[config.mk]
export PLATFORM = ihp-sg13g2
export DESIGN_NAME = udp_tx_word_unpacker
export DESIGN_NICKNAME = d
export VERILOG_FILES = /design/src/rtl/udp_tx_word_unpacker.sv
export SDC_FILE = /design/constraint.sdc
export NUM_CORES = 1
export LEC_CHECK = 0
export ABC_AREA = 0
export BUFFER_PORTS_ARGS = -buffer_cell sg13g2_buf_2
export CAP_MARGIN = 40
export CORE_ASPECT_RATIO = 1.75
export CORE_UTILIZATION = 45
export DETAILED_ROUTE_END_ITERATION = 8
export PLACE_DENSITY = 0.76
export SLEW_MARGIN = 20
export SYNTH_ARGS = -nofsm -noshare
export SYNTH_HDL_FRONTEND = slang
export SYNTH_SLANG_ARGS = --single-unit
[constraint.sdc]
create_clock -name clk -period 2.2 [get_ports clk]
set_input_delay 0.44 -clock clk [delete_from_list [all_inputs] [get_ports clk]]
set_output_delay 0.44 -clock clk [all_outputs]
set_load 0.1 [all_outputs]
[src/rtl/udp_tx_word_unpacker.sv]
`default_nettype none
// ============================================================================
//  Module   : udp_tx_word_unpacker
//  Purpose  : Drains one packet of 32-bit words from a show-ahead FIFO and
//             streams them MSB-byte-first to the UDP TX engine.
//  Revision : 1.0  initial release
// ============================================================================
module udp_tx_word_unpacker #(
    parameter int PKT_WORDS   = 256,
    parameter int USEDW_WIDTH = 12,
    parameter int IFG_CYCLES  = 12
) (
    input  logic                   clk,
    input  logic                   rst,
    input  logic                   en,
    input  logic [31:0]            fifo_dout,
    input  logic                   fifo_empty,
    input  logic [USEDW_WIDTH-1:0] fifo_rdusedw,
    output logic                   fifo_re,
    output logic                   tx_req,
    output logic [15:0]            tx_len,
    input  logic                   tx_ack,
    output logic [7:0]             tx_data,
    output logic                   tx_valid,
    input  logic                   tx_ready,
    output logic                   tx_last,
    output logic                   pkt_done,
    output logic [15:0]            pkt_cnt,
    output logic                   underrun
);

    localparam int c_WL_W  = $clog2(PKT_WORDS + 1);
    localparam int c_GAP_W = $clog2(IFG_CYCLES + 1);
    localparam logic [c_WL_W-1:0]  c_PKT_WORDS = c_WL_W'(PKT_WORDS);
    localparam logic [c_GAP_W-1:0] c_GAP_LAST  = c_GAP_W'(IFG_CYCLES - 1);
    localparam logic [31:0]        c_THRESH    = 32'(PKT_WORDS);

    typedef enum logic [1:0] {
        S_IDLE = 2'd0,
        S_REQ  = 2'd1,
        S_SEND = 2'd2,
        S_GAP  = 2'd3
    } state_t;

    state_t              r_state;
    state_t              w_state_nxt;
    logic                r_tx_req;
    logic [c_WL_W-1:0]   r_words_left;
    logic [31:0]         r_shreg;
    logic [1:0]          r_idx;
    logic                r_tx_valid;
    logic                r_tx_last;
    logic                r_pkt_done;
    logic [15:0]         r_pkt_cnt;
    logic                r_underrun;
    logic [c_GAP_W-1:0]  r_gap_cnt;

    logic                w_thresh;
    logic                w_accept;
    logic                w_final_byte;
    logic                w_need_load;
    logic                w_load;
    logic                w_pkt_end;
    logic                w_req_set;
    logic                w_ack_take;

    // Zero-extend both sides so any USEDW_WIDTH / PKT_WORDS pairing compares correctly.
    assign w_thresh     = 32'(fifo_rdusedw) >= c_THRESH;
    assign w_accept     = r_tx_valid & tx_ready;
    assign w_final_byte = w_accept & (r_idx == 2'd3);
    assign w_pkt_end    = w_final_byte & (r_words_left == '0);

    // A new word is fetched when the buffer is idle or its last byte leaves now,
    // which keeps consecutive words gap-free on the byte stream.
    assign w_need_load  = (r_state == S_SEND) && (r_words_left != '0) &&
                          (!r_tx_valid || w_final_byte);
    assign w_load       = w_need_load & ~fifo_empty;

    always_comb begin
        w_state_nxt = r_state;
        w_req_set   = 1'b0;
        w_ack_take  = 1'b0;
        case (r_state)
            S_IDLE: begin
                if (en && w_thresh) begin
                    w_state_nxt = S_REQ;
                    w_req_set   = 1'b1;
                end
            end
            S_REQ: begin
                if (tx_ack) begin
                    w_state_nxt = S_SEND;
                    w_ack_take  = 1'b1;
                end
            end
            S_SEND: begin
                if (w_pkt_end) begin
                    w_state_nxt = S_GAP;
                end
            end
            S_GAP: begin
                if (r_gap_cnt == c_GAP_LAST) begin
                    w_state_nxt = S_IDLE;
                end
            end
            default: w_state_nxt = S_IDLE;
        endcase
    end

    always_ff @(posedge clk or posedge rst) begin
        if (rst) begin
            r_state      <= S_IDLE;
            r_tx_req     <= 1'b0;
            r_words_left <= '0;
            r_shreg      <= '0;
            r_idx        <= '0;
            r_tx_valid   <= 1'b0;
            r_tx_last    <= 1'b0;
            r_pkt_done   <= 1'b0;
            r_pkt_cnt    <= '0;
            r_underrun   <= 1'b0;
            r_gap_cnt    <= '0;
        end else begin
            r_state    <= w_state_nxt;
            r_pkt_done <= w_pkt_end;

            if (w_req_set) begin
                r_tx_req <= 1'b1;
            end else if (w_ack_take) begin
                r_tx_req <= 1'b0;
            end

            if (w_ack_take) begin
                r_words_left <= c_PKT_WORDS;
                r_idx        <= '0;
                r_tx_valid   <= 1'b0;
                r_tx_last    <= 1'b0;
            end else if (w_pkt_end) begin
                r_tx_valid <= 1'b0;
                r_tx_last  <= 1'b0;
                r_pkt_cnt  <= r_pkt_cnt + 16'd1;
            end else if (w_load) begin
                r_shreg      <= fifo_dout;
                r_idx        <= '0;
                r_words_left <= r_words_left - c_WL_W'(1);
                r_tx_valid   <= 1'b1;
                r_tx_last    <= 1'b0;
            end else if (w_accept) begin
                r_shreg   <= {r_shreg[23:0], 8'h00};
                r_idx     <= r_idx + 2'd1;
                r_tx_last <= (r_idx == 2'd2) && (r_words_left == '0);
                // Final byte gone with no replacement word: stall without inventing data.
                if (r_idx == 2'd3) begin
                    r_tx_valid <= 1'b0;
                end
            end

            if (w_need_load && fifo_empty) begin
                r_underrun <= 1'b1;
            end

            if (r_state == S_GAP) begin
                r_gap_cnt <= r_gap_cnt + c_GAP_W'(1);
            end else begin
                r_gap_cnt <= '0;
            end
        end
    end

    assign fifo_re  = w_load;
    assign tx_req   = r_tx_req;
    assign tx_len   = 16'(PKT_WORDS * 4);
    assign tx_data  = r_shreg[31:24];
    assign tx_valid = r_tx_valid;
    assign tx_last  = r_tx_last;
    assign pkt_done = r_pkt_done;
    assign pkt_cnt  = r_pkt_cnt;
    assign underrun = r_underrun;

endmodule
`default_nettype wire
==> metrics.txt, run 1 <==
CTS tree=done; Yosys top cell by area=dfrbpq_1; I/O Buffers=71; CTS Buf Count=17; failing checks=fanout limit; TNS Setup=0 ns; first-pass GRT wire length=around 18,000 um; vias=roughly 2,700; measured slew at the worst slew-check pin=~0.37 ns; largest net degree at the start of global routing=17; worst reg2reg path depth=7; CP Launch Type=flop; Clock transition at path regs=~0.030 ns; Worst setup EP type=primary output; synth top area cells=dfrbpq_1 54%, mux2_1 6.8%, inv_1 5.1%, nor2_1 4.3%, a22oi_1 4.1%; Metal4 wire len=approximately 190 um; Syn Area/Cell=approximately 17 um2; Clock Path Buffers=2; fin util=56.7%; antenna violations before repair=0; Residual DRC=0; Worst Skew=0.00733 ns; worst hold stages=1; post-CTS sizing=0; PwrDens=665 nW/um2; setup slack after layout=0.202 ns; Hold Fails Final Rpt=0; Seq/Total Area, Yosys=about 54%; Yosys reg bits=70; post-route ant nets=0; Max Cap Viol=0; top-count cell post-synth=dfrbpq_1; DR WL/cell=23.8 um; starting density of the core=between 40% and 50%; cell area after layout=7890 um2; Pwr Total=~5.2 mW; Crit Path Class=reg -> out; detailed placement HPWL=about 9200 um; worst reg2reg startpoint=r_words_left[3]$_DFFE_PP0P_; Synth Cell Area=about 6400 um2; hold path startpoint=underrun$_DFFE_PP0P_; FMAX=501 MHz; GP Congestion=around 0.55; n_taps=0; clock root cell=buf_8; Die H=~190 um; layout cell share with drive strength beyond 1=about 19%; flop2flop setup slack=~0.32 ns; DIE WIDTH=125 um; Max rail drop VDD=between 10,000 and 15,000 uV; status=finished with violations; hold path endpoint=underrun$_DFFE_PP0P_; # H-tree levels=4; total track usage=6.92%; CTS Sinks=70; Congestion Overflow GR=0; Cell Rows=between 40 and 50; first drt pass iteration count=4; routed length on Metal2=6670 um; Post-CTS Setup Inserts=0; post-synthesis cell count=382; reg-to-reg endpoint=r_shreg[10]$_DFFE_PP0P_; Worst Path Arrival=between 1.5 and 2 ns; Placement Cell Area=slightly above 7000 um2; Final min period=approximately 2.0 ns; CP required=around 1.8 ns; worst min path class=reg -> reg; Most used DFF post-synth=dfrbpq_1; final setup vio count=0; post-DR vias/cell=roughly 5.6; worst skew pair latency=just under 0.3 ns; Layout Area Growth over Synthesis=23.5%; Synth top area share=between 50% and 60%; max-fanout violation count=1; unrepaired setup endpoints after global routing=false; Tcrit/Tclk final=slightly above 90%; Core Area=about 14,000 um2; WL Metal3=about 4700 um; leakage=roughly 430 nW; Slew HR=85.2%; number of global-route vias before repair=about 2,800; # IOs=96; Worst Path Max Fanout=7; Pins Over Slew Limit=0; Nets=~530; initial DRC count=roughly 130; YS warnings=1; Post-synth top cells=70 x dfrbpq_1, 60 x inv_1, 38 x nor2_1, 32 x buf_1; Hold Buf Count CTS=0; count of cell types in the netlist=32; die area=approximately 24,000 um2; Setup WS pre-CTS=around 0.23 ns; n_diodes=0; DRT Wirelength=between 10,000 and 15,000 um
## critical path: stages, from the launching register on
cell and delay [ns]:
dfrbpq_1 0.26, nand4_1 0.26, a21o_1 0.19, or3_1 0.23, inv_1 0.20, buf_16 0.14
## final cells by class
class | count | area, um2
clock inverter | 10 | 54.4
tie | 16 | 116
clock buffer | 17 | 749
inverter | 60 | 327
sequential | 70 | 3430
multi-input combinational | 211 | 2320
fill | 743 | 6020
timing repair buffer | 101 | 898
## sequential cells by signal, indices dropped and copies added, names as in the netlist
signal and cells:
r_shreg 32, r_idx 2, tx_last 1, r_gap_cnt 4, pkt_done 1, tx_req 1, tx_valid 1, r_words_left 9
pkt_cnt 16, underrun 1, r_state 2
## power by group
group	switching (mW)	internal, mW	total, mW
Combinational	0.806	0.439	1.25
Sequential	0.192	2.28	2.47
Clock	0.430	1.10	1.53
## kinds of logic (layout without fill, tap and decap cells)
family / Yosys count / count (layout) / synth area share, %
AO/OA/AOI/OAI: 54 / 54 / 8.79
XOR/XNOR: 21 / 21 / 4.77
buffers and inverters: 99 / 188 / 9.82
flip-flops: 70 / 70 / 53.7
multiplexers: 24 / 24 / 6.81
other: 2 / 16 / 0.227
AND/OR/NAND/NOR: 112 / 112 / 15.9
## layer usage
layer	vias up	global-route usage, %	share of wire, %
Metal1	1469	-	-
Metal2	1203	19.0	58
Metal3	31	9.69	41
Metal5	-	0	0.069
Metal4	2	0.219	1.6
## how the worst max path moves through the flow
stage,start,endpoint,slack (ns),cells after the start
after global placement,tx_ready,r_shreg[19]$_DFFE_PP0P_,0.26,8
after floorplan,tx_valid$_DFFE_PP0P_,fifo_re,0.01,6
after global routing,tx_valid$_DFFE_PP0P_,fifo_re,0.10,5
after CTS,tx_valid$_DFFE_PP0P_,fifo_re,0.19,5
final,tx_valid$_DFFE_PP0P_,fifo_re,0.20,5
after detailed placement,tx_ready,r_shreg[28]$_DFFE_PP0P_,0.23,8
## metrics by stage
step | cells | hold slack (ns)
after floorplan | 396 | 0.260
after global placement | 458 | 0.271
after detailed placement | 458 | 0.274
after CTS | 485 | 0.284
after global routing | 485 | 0.295
final | 485 | 0.283
## layout by cell type, fill, tap and decap left out, types with 2 or more instances in the layout
cell type,instances
xnor2_1,16
nand2b_1,6
nor2_1,38
nor4_1,5
or3_1,4
tielo,15
and4_1,2
nor3_1,2
buf_2,70
nand4_1,8
mux2_1,24
and2_1,2
buf_1,30
a21oi_1,6
buf_16,17
nand2_1,23
a22oi_1,24
or4_1,3
inv_1,70
nor3_2,2
nor4_2,2
nand3_1,12
dfrbpq_1,70
o21ai_1,17
xor2_1,5
a21o_1,5
Power figures use the tool's default switching activity.
==> inputs of run 2 (changes only) <==
--- a/config.mk
+++ b/config.mk
@@ -12,6 +12,7 @@
 export CORE_UTILIZATION = 45
 export DETAILED_ROUTE_END_ITERATION = 8
 export PLACE_DENSITY = 0.76
+export RECOVER_POWER = 25
 export SLEW_MARGIN = 20
 export SYNTH_ARGS = -nofsm -noshare
 export SYNTH_HDL_FRONTEND = slang
==> constraint.sdc (replaced) <==
create_clock -name clk -period 2.4 [get_ports clk]
set_input_delay 0.48 -clock clk [delete_from_list [all_inputs] [get_ports clk]]
set_output_delay 0.48 -clock clk [all_outputs]
set_load 0.1 [all_outputs]
==> metrics.txt, run 2 (synthesized netlist as in run 1, its figures left out) <==
CTS Sinks=70; Pwr Total=between 4 and 5 mW; fin util=56.7%; max FFs per register=32; layout cell share with drive strength beyond 1=roughly 19%; DIE WIDTH=about 130 um; Hold Buf Count CTS=0; Nets=about 530; Pins Over Slew Limit=0; FMAX=between 400 and 500 MHz; I/O Buffers=roughly 70; largest net degree at the start of global routing=17; worst skew pair latency=0.29 ns; Switching Fraction=a little over a quarter; n_taps=0; Clock transition at path regs=approximately 0.030 ns; Congestion Overflow GR=0; slowest CP cell=nand4_1; Buf+Inv Stages, Crit Path=2; CP Launch Type=flop; Worst Path Arrival=1.59 ns; Cell Rows=41; n_diodes=0; setup slack after layout=~0.33 ns; status=finished with violations; # IOs=96; Clock power frac=between 20% and 30%; initial DRC count=about 130; Core Area=13,900 um2; Hold Fails Final Rpt=0; post-route ant nets=0; antenna violations before repair=0; failing checks=fanout limit; max-fanout violation count=1; Tcrit/Tclk final=between 80% and 90%; die area=around 24,000 um2; Max rail drop VDD=5510 uV; cell family with most CP delay=simple AND/OR/NAND/NOR gates; Residual DRC=0; slowest cell delay on critical path=0.29 ns; # H-tree levels=4; Reg power frac=between 40% and 50%; measured slew at the worst slew-check pin=0.430 ns; clock root cell=buf_8; DR WL/cell=24.3 um; Worst setup EP type=primary output; PwrDens=a little over 600 nW/um2; Worst Skew=0.0127 ns; leakage=around 440 nW; first drt pass iteration count=4; Final min period=2.07 ns; CP cell instances=nand4_1, a21o_1, or3_1, inv_1, buf_16; CTS Buf Count=17; unrepaired setup endpoints after global routing=false; Clock Path Buffers=2; Setup WS pre-CTS=about 0.33 ns; number of global-route vias before repair=2,837; GP Congestion=between 0.5 and 0.6; DRT Wirelength=about 12,000 um; detailed placement HPWL=between 9000 and 10,000 um; CTS tree=done; worst hold slack=approximately 0.28 ns; final setup vio count=0; Layout Area Growth over Synthesis=23.5%; register with the most flip-flops=r_shreg; Slew HR=about 83%; CP required=1.92 ns; TNS Setup=0 ns; worst min path class=reg -> reg; Crit Path Class=reg -> out; commonest cells after routing, fill and taps aside=70 x inv_1, 70 x buf_2, 70 x dfrbpq_1; total track usage=under 10%; Worst Path Max Fanout=7; NetSw=about 1.3 mW; Die H=~190 um; Int Pwr=about 3.5 mW; Gate power share=about a quarter; post-CTS sizing=0; starting density of the core=46.0%; Max Cap Viol=0; post-DR vias/cell=5.70; vias=2,764; Post-CTS Setup Inserts=0; first-pass GRT wire length=between 15,000 and 20,000 um
==> run 2: cell counts in the layout (fill, tap and decap cells not counted) <==
Identical to the previous run, type by type.
==> run 2: cell type report <==
cell class,instances,area [um2]
Clock inverter,10,54.4
Multi-Input combinational cell,211,2320
Tie cell,16,116
Fill cell,719,6020
Timing Repair Buffer,101,898
Clock buffer,17,749
Inverter,60,327
Sequential cell,70,3430
==> run 2: path summary, 6_finish.rpt <==
check	start	endpoint	slack (ns)	cells past startpoint
max	tx_valid$_DFFE_PP0P_	fifo_re	0.33	5
min	underrun$_DFFE_PP0P_	underrun$_DFFE_PP0P_	0.28	1
max reg2reg	r_words_left[3]$_DFFE_PP0P_	r_shreg[19]$_DFFE_PP0P_	0.48	7
min reg2reg	underrun$_DFFE_PP0P_	underrun$_DFFE_PP0P_	0.28	1
max in group asynchronous	rst	r_gap_cnt[3]$_DFF_PP0_	1.31	5
min in group asynchronous	rst	r_shreg[2]$_DFFE_PP0P_	0.63	3
==> run 2: routing by layer <==
layer / routed length [um] / share of wire [%] / GRT usage (%) / up-vias
Metal4: 524 / 4.5 / 0.538 / 0
Metal5: 0 / 0 / 0 / -
Metal1: - / - / - / 1475
Metal2: 6510 / 55 / 19.4 / 1224
Metal3: 4730 / 40 / 9.75 / 65
==> run 2: worst register-to-register path, stage by stage, from the launching register on <==
cell and delay [ns]:
dfrbpq_1 0.22, or4_1 0.32, nor3_2 0.18, or3_1 0.18, inv_1 0.18, o21ai_1 0.36, buf_1 0.25, a22oi_1 0.11
==> run 2: metrics by stage <==
stage / cell area (um2) / instances
final: 7890 / 485
after global routing: 7890 / 485
after detailed placement: 7090 / 458
after CTS: 7890 / 485
after floorplan: 6490 / 396
after global placement: 7090 / 458
==> run 2: power by group through the flow <==
stage / Clock, mW / Combinational [mW] / Sequential [mW]
after floorplan: 0 / 0.867 / 2.31
after global placement: 0 / 1.11 / 2.27
after detailed placement: 0 / 1.14 / 2.28
after CTS: 1.43 / 1.15 / 2.27
after global routing: 1.48 / 1.25 / 2.30
final: 1.41 / 1.15 / 2.27
==> inputs of run 3 (changes only) <==
--- a/config.mk
+++ b/config.mk
@@ -8,10 +8,12 @@
 export ABC_AREA = 0
 export BUFFER_PORTS_ARGS = -buffer_cell sg13g2_buf_2
 export CAP_MARGIN = 40
+export CELL_PAD_IN_SITES_DETAIL_PLACEMENT = 1
+export CELL_PAD_IN_SITES_GLOBAL_PLACEMENT = 1
 export CORE_ASPECT_RATIO = 1.75
 export CORE_UTILIZATION = 45
 export DETAILED_ROUTE_END_ITERATION = 8
-export PLACE_DENSITY = 0.76
+export PLACE_DENSITY = 0.92
 export RECOVER_POWER = 25
 export SLEW_MARGIN = 20
 export SYNTH_ARGS = -nofsm -noshare
==> metrics.txt, run 3 (synthesized netlist as in run 1, its figures left out) <==
worst hold slack=between 0.2 and 0.3 ns; first-pass GRT wire length=roughly 21,000 um; cell area after layout=a little under 8000 um2; Max Cap Viol=0; WL Metal3=a little under 5000 um; Buf+Inv Stages, Crit Path=2; Max rail drop VDD=4270 uV; worst min path class=reg -> reg; cell family with most CP delay=simple AND/OR/NAND/NOR gates; total track usage=under 10%; FMAX=~480 MHz; TNS Setup=0 ns; n_taps=0; slowest cell delay on critical path=0.32 ns; Cell Rows=41; I/O Buffers=between 70 and 80; Congestion Overflow GR=0; max FFs per register=32; Tcrit/Tclk final=between 80% and 90%; unrepaired setup endpoints after global routing=false; PwrDens=between 600 and 700 nW/um2; Metal4 wire len=304 um; CP required=around 1.9 ns; Post-CTS Setup Inserts=0; Final min period=~2.1 ns; post-CTS sizing=0; CTS Sinks=70; Worst setup EP type=primary output; slowest CP cell=or4_1; Hold Fails Final Rpt=0; failing checks=fanout limit; Worst Path Arrival=roughly 1.6 ns; status=finished with violations; n_diodes=0; Clock Path Buffers=2; layout cell share with drive strength beyond 1=around a fifth; fin util=56.7%; GP Congestion=approximately 0.53; DR WL/cell=28.0 um; Nets=around 530; post-route ant nets=0; vias=between 2,000 and 3,000; CP cell instances=or4_1, nor3_2, or3_1, inv_1, buf_16; CTS tree=done; worst skew pair latency=roughly 0.3 ns; # IOs=96; Slew HR=82.8%; FILL cells=slightly above 900; register with the most flip-flops=r_shreg; CTS Buf Count=17; Layout Area Growth over Synthesis=23.5%; setup slack after layout=around 0.30 ns; DIE WIDTH=125 um; routed length on Metal2=about 8400 um; post-DR vias/cell=5.93; detailed placement HPWL=a little over 10,000 um; Clock transition at path regs=~0.03 ns; # H-tree levels=4; Worst Skew=roughly 0.0085 ns; antenna violations before repair=0; CP Launch Type=flop; commonest cells after routing, fill and taps aside=70 x inv_1, 70 x buf_2, 70 x dfrbpq_1; largest net degree at the start of global routing=17; final setup vio count=0; max-fanout violation count=1; Pins Over Slew Limit=0; Crit Path Class=reg -> out; die area=around 24,000 um2; Core Area=between 10,000 and 15,000 um2; number of global-route vias before repair=3,027; Setup WS pre-CTS=0.295 ns; clock root cell=buf_8; measured slew at the worst slew-check pin=0.431 ns; leakage=around 380 nW; first drt pass iteration count=4; DRT Wirelength=13,600 um; initial DRC count=between 100 and 150; starting density of the core=46.0%; Placement Cell Area=7100 um2; Die H=approximately 190 um; Worst Path Max Fanout=7; Hold Buf Count CTS=0; Residual DRC=0
[run 3: cell counts in the layout (fill, tap and decap cells not counted)]
No cell type changed its count.
[run 3: through the flow]
stage | std cells | total power, mW
final | 485 | 4.89
after global routing | 485 | 5.08
after CTS | 485 | 4.90
after detailed placement | 458 | 3.45
after global placement | 458 | 3.38
after floorplan | 396 | 3.18
[run 3: layout make-up]
cell class              instances  area (um2)  area share [%]
repair buffers                101         898            11.4
flip-flops and latches         70        3430            43.4
tie cells                      16         116            1.47
clock buffers                  17         749            9.49
multi-input cells             211        2320            29.4
clock inverters                10        54.4           0.689
inverters                      60         327            4.14
[run 3: worst paths after layout]
kind / startpoint / slack (ns) / depth (start not counted) / endpoint
setup / recovery: r_words_left[3]$_DFFE_PP0P_ / 0.30 / 5 / fifo_re
hold / removal: pkt_cnt[15]$_DFFE_PP0P_ / 0.28 / 1 / pkt_cnt[15]$_DFFE_PP0P_
setup reg to reg: r_words_left[3]$_DFFE_PP0P_ / 0.33 / 7 / r_shreg[10]$_DFFE_PP0P_
hold reg to reg: pkt_cnt[15]$_DFFE_PP0P_ / 0.28 / 1 / pkt_cnt[15]$_DFFE_PP0P_
max in group asynchronous: rst / 1.09 / 5 / r_shreg[0]$_DFFE_PP0P_
min in group asynchronous: rst / 0.55 / 2 / pkt_cnt[5]$_DFFE_PP0P_
[run 3: routing by layer]
metal / part of all wire [%] / track usage, % / vias up
Metal5: 0 / 0 / -
Metal4: 2.2 / 0.378 / 0
Metal3: 36 / 9.93 / 50
Metal2: 62 / 24.4 / 1342
Metal1: - / - / 1485
[run 3: report_power, final]
part	total, mW	internal [mW]	switching, mW
Combinational	1.19	0.406	0.784
Sequential	2.28	2.09	0.186
Clock	1.42	1.01	0.408
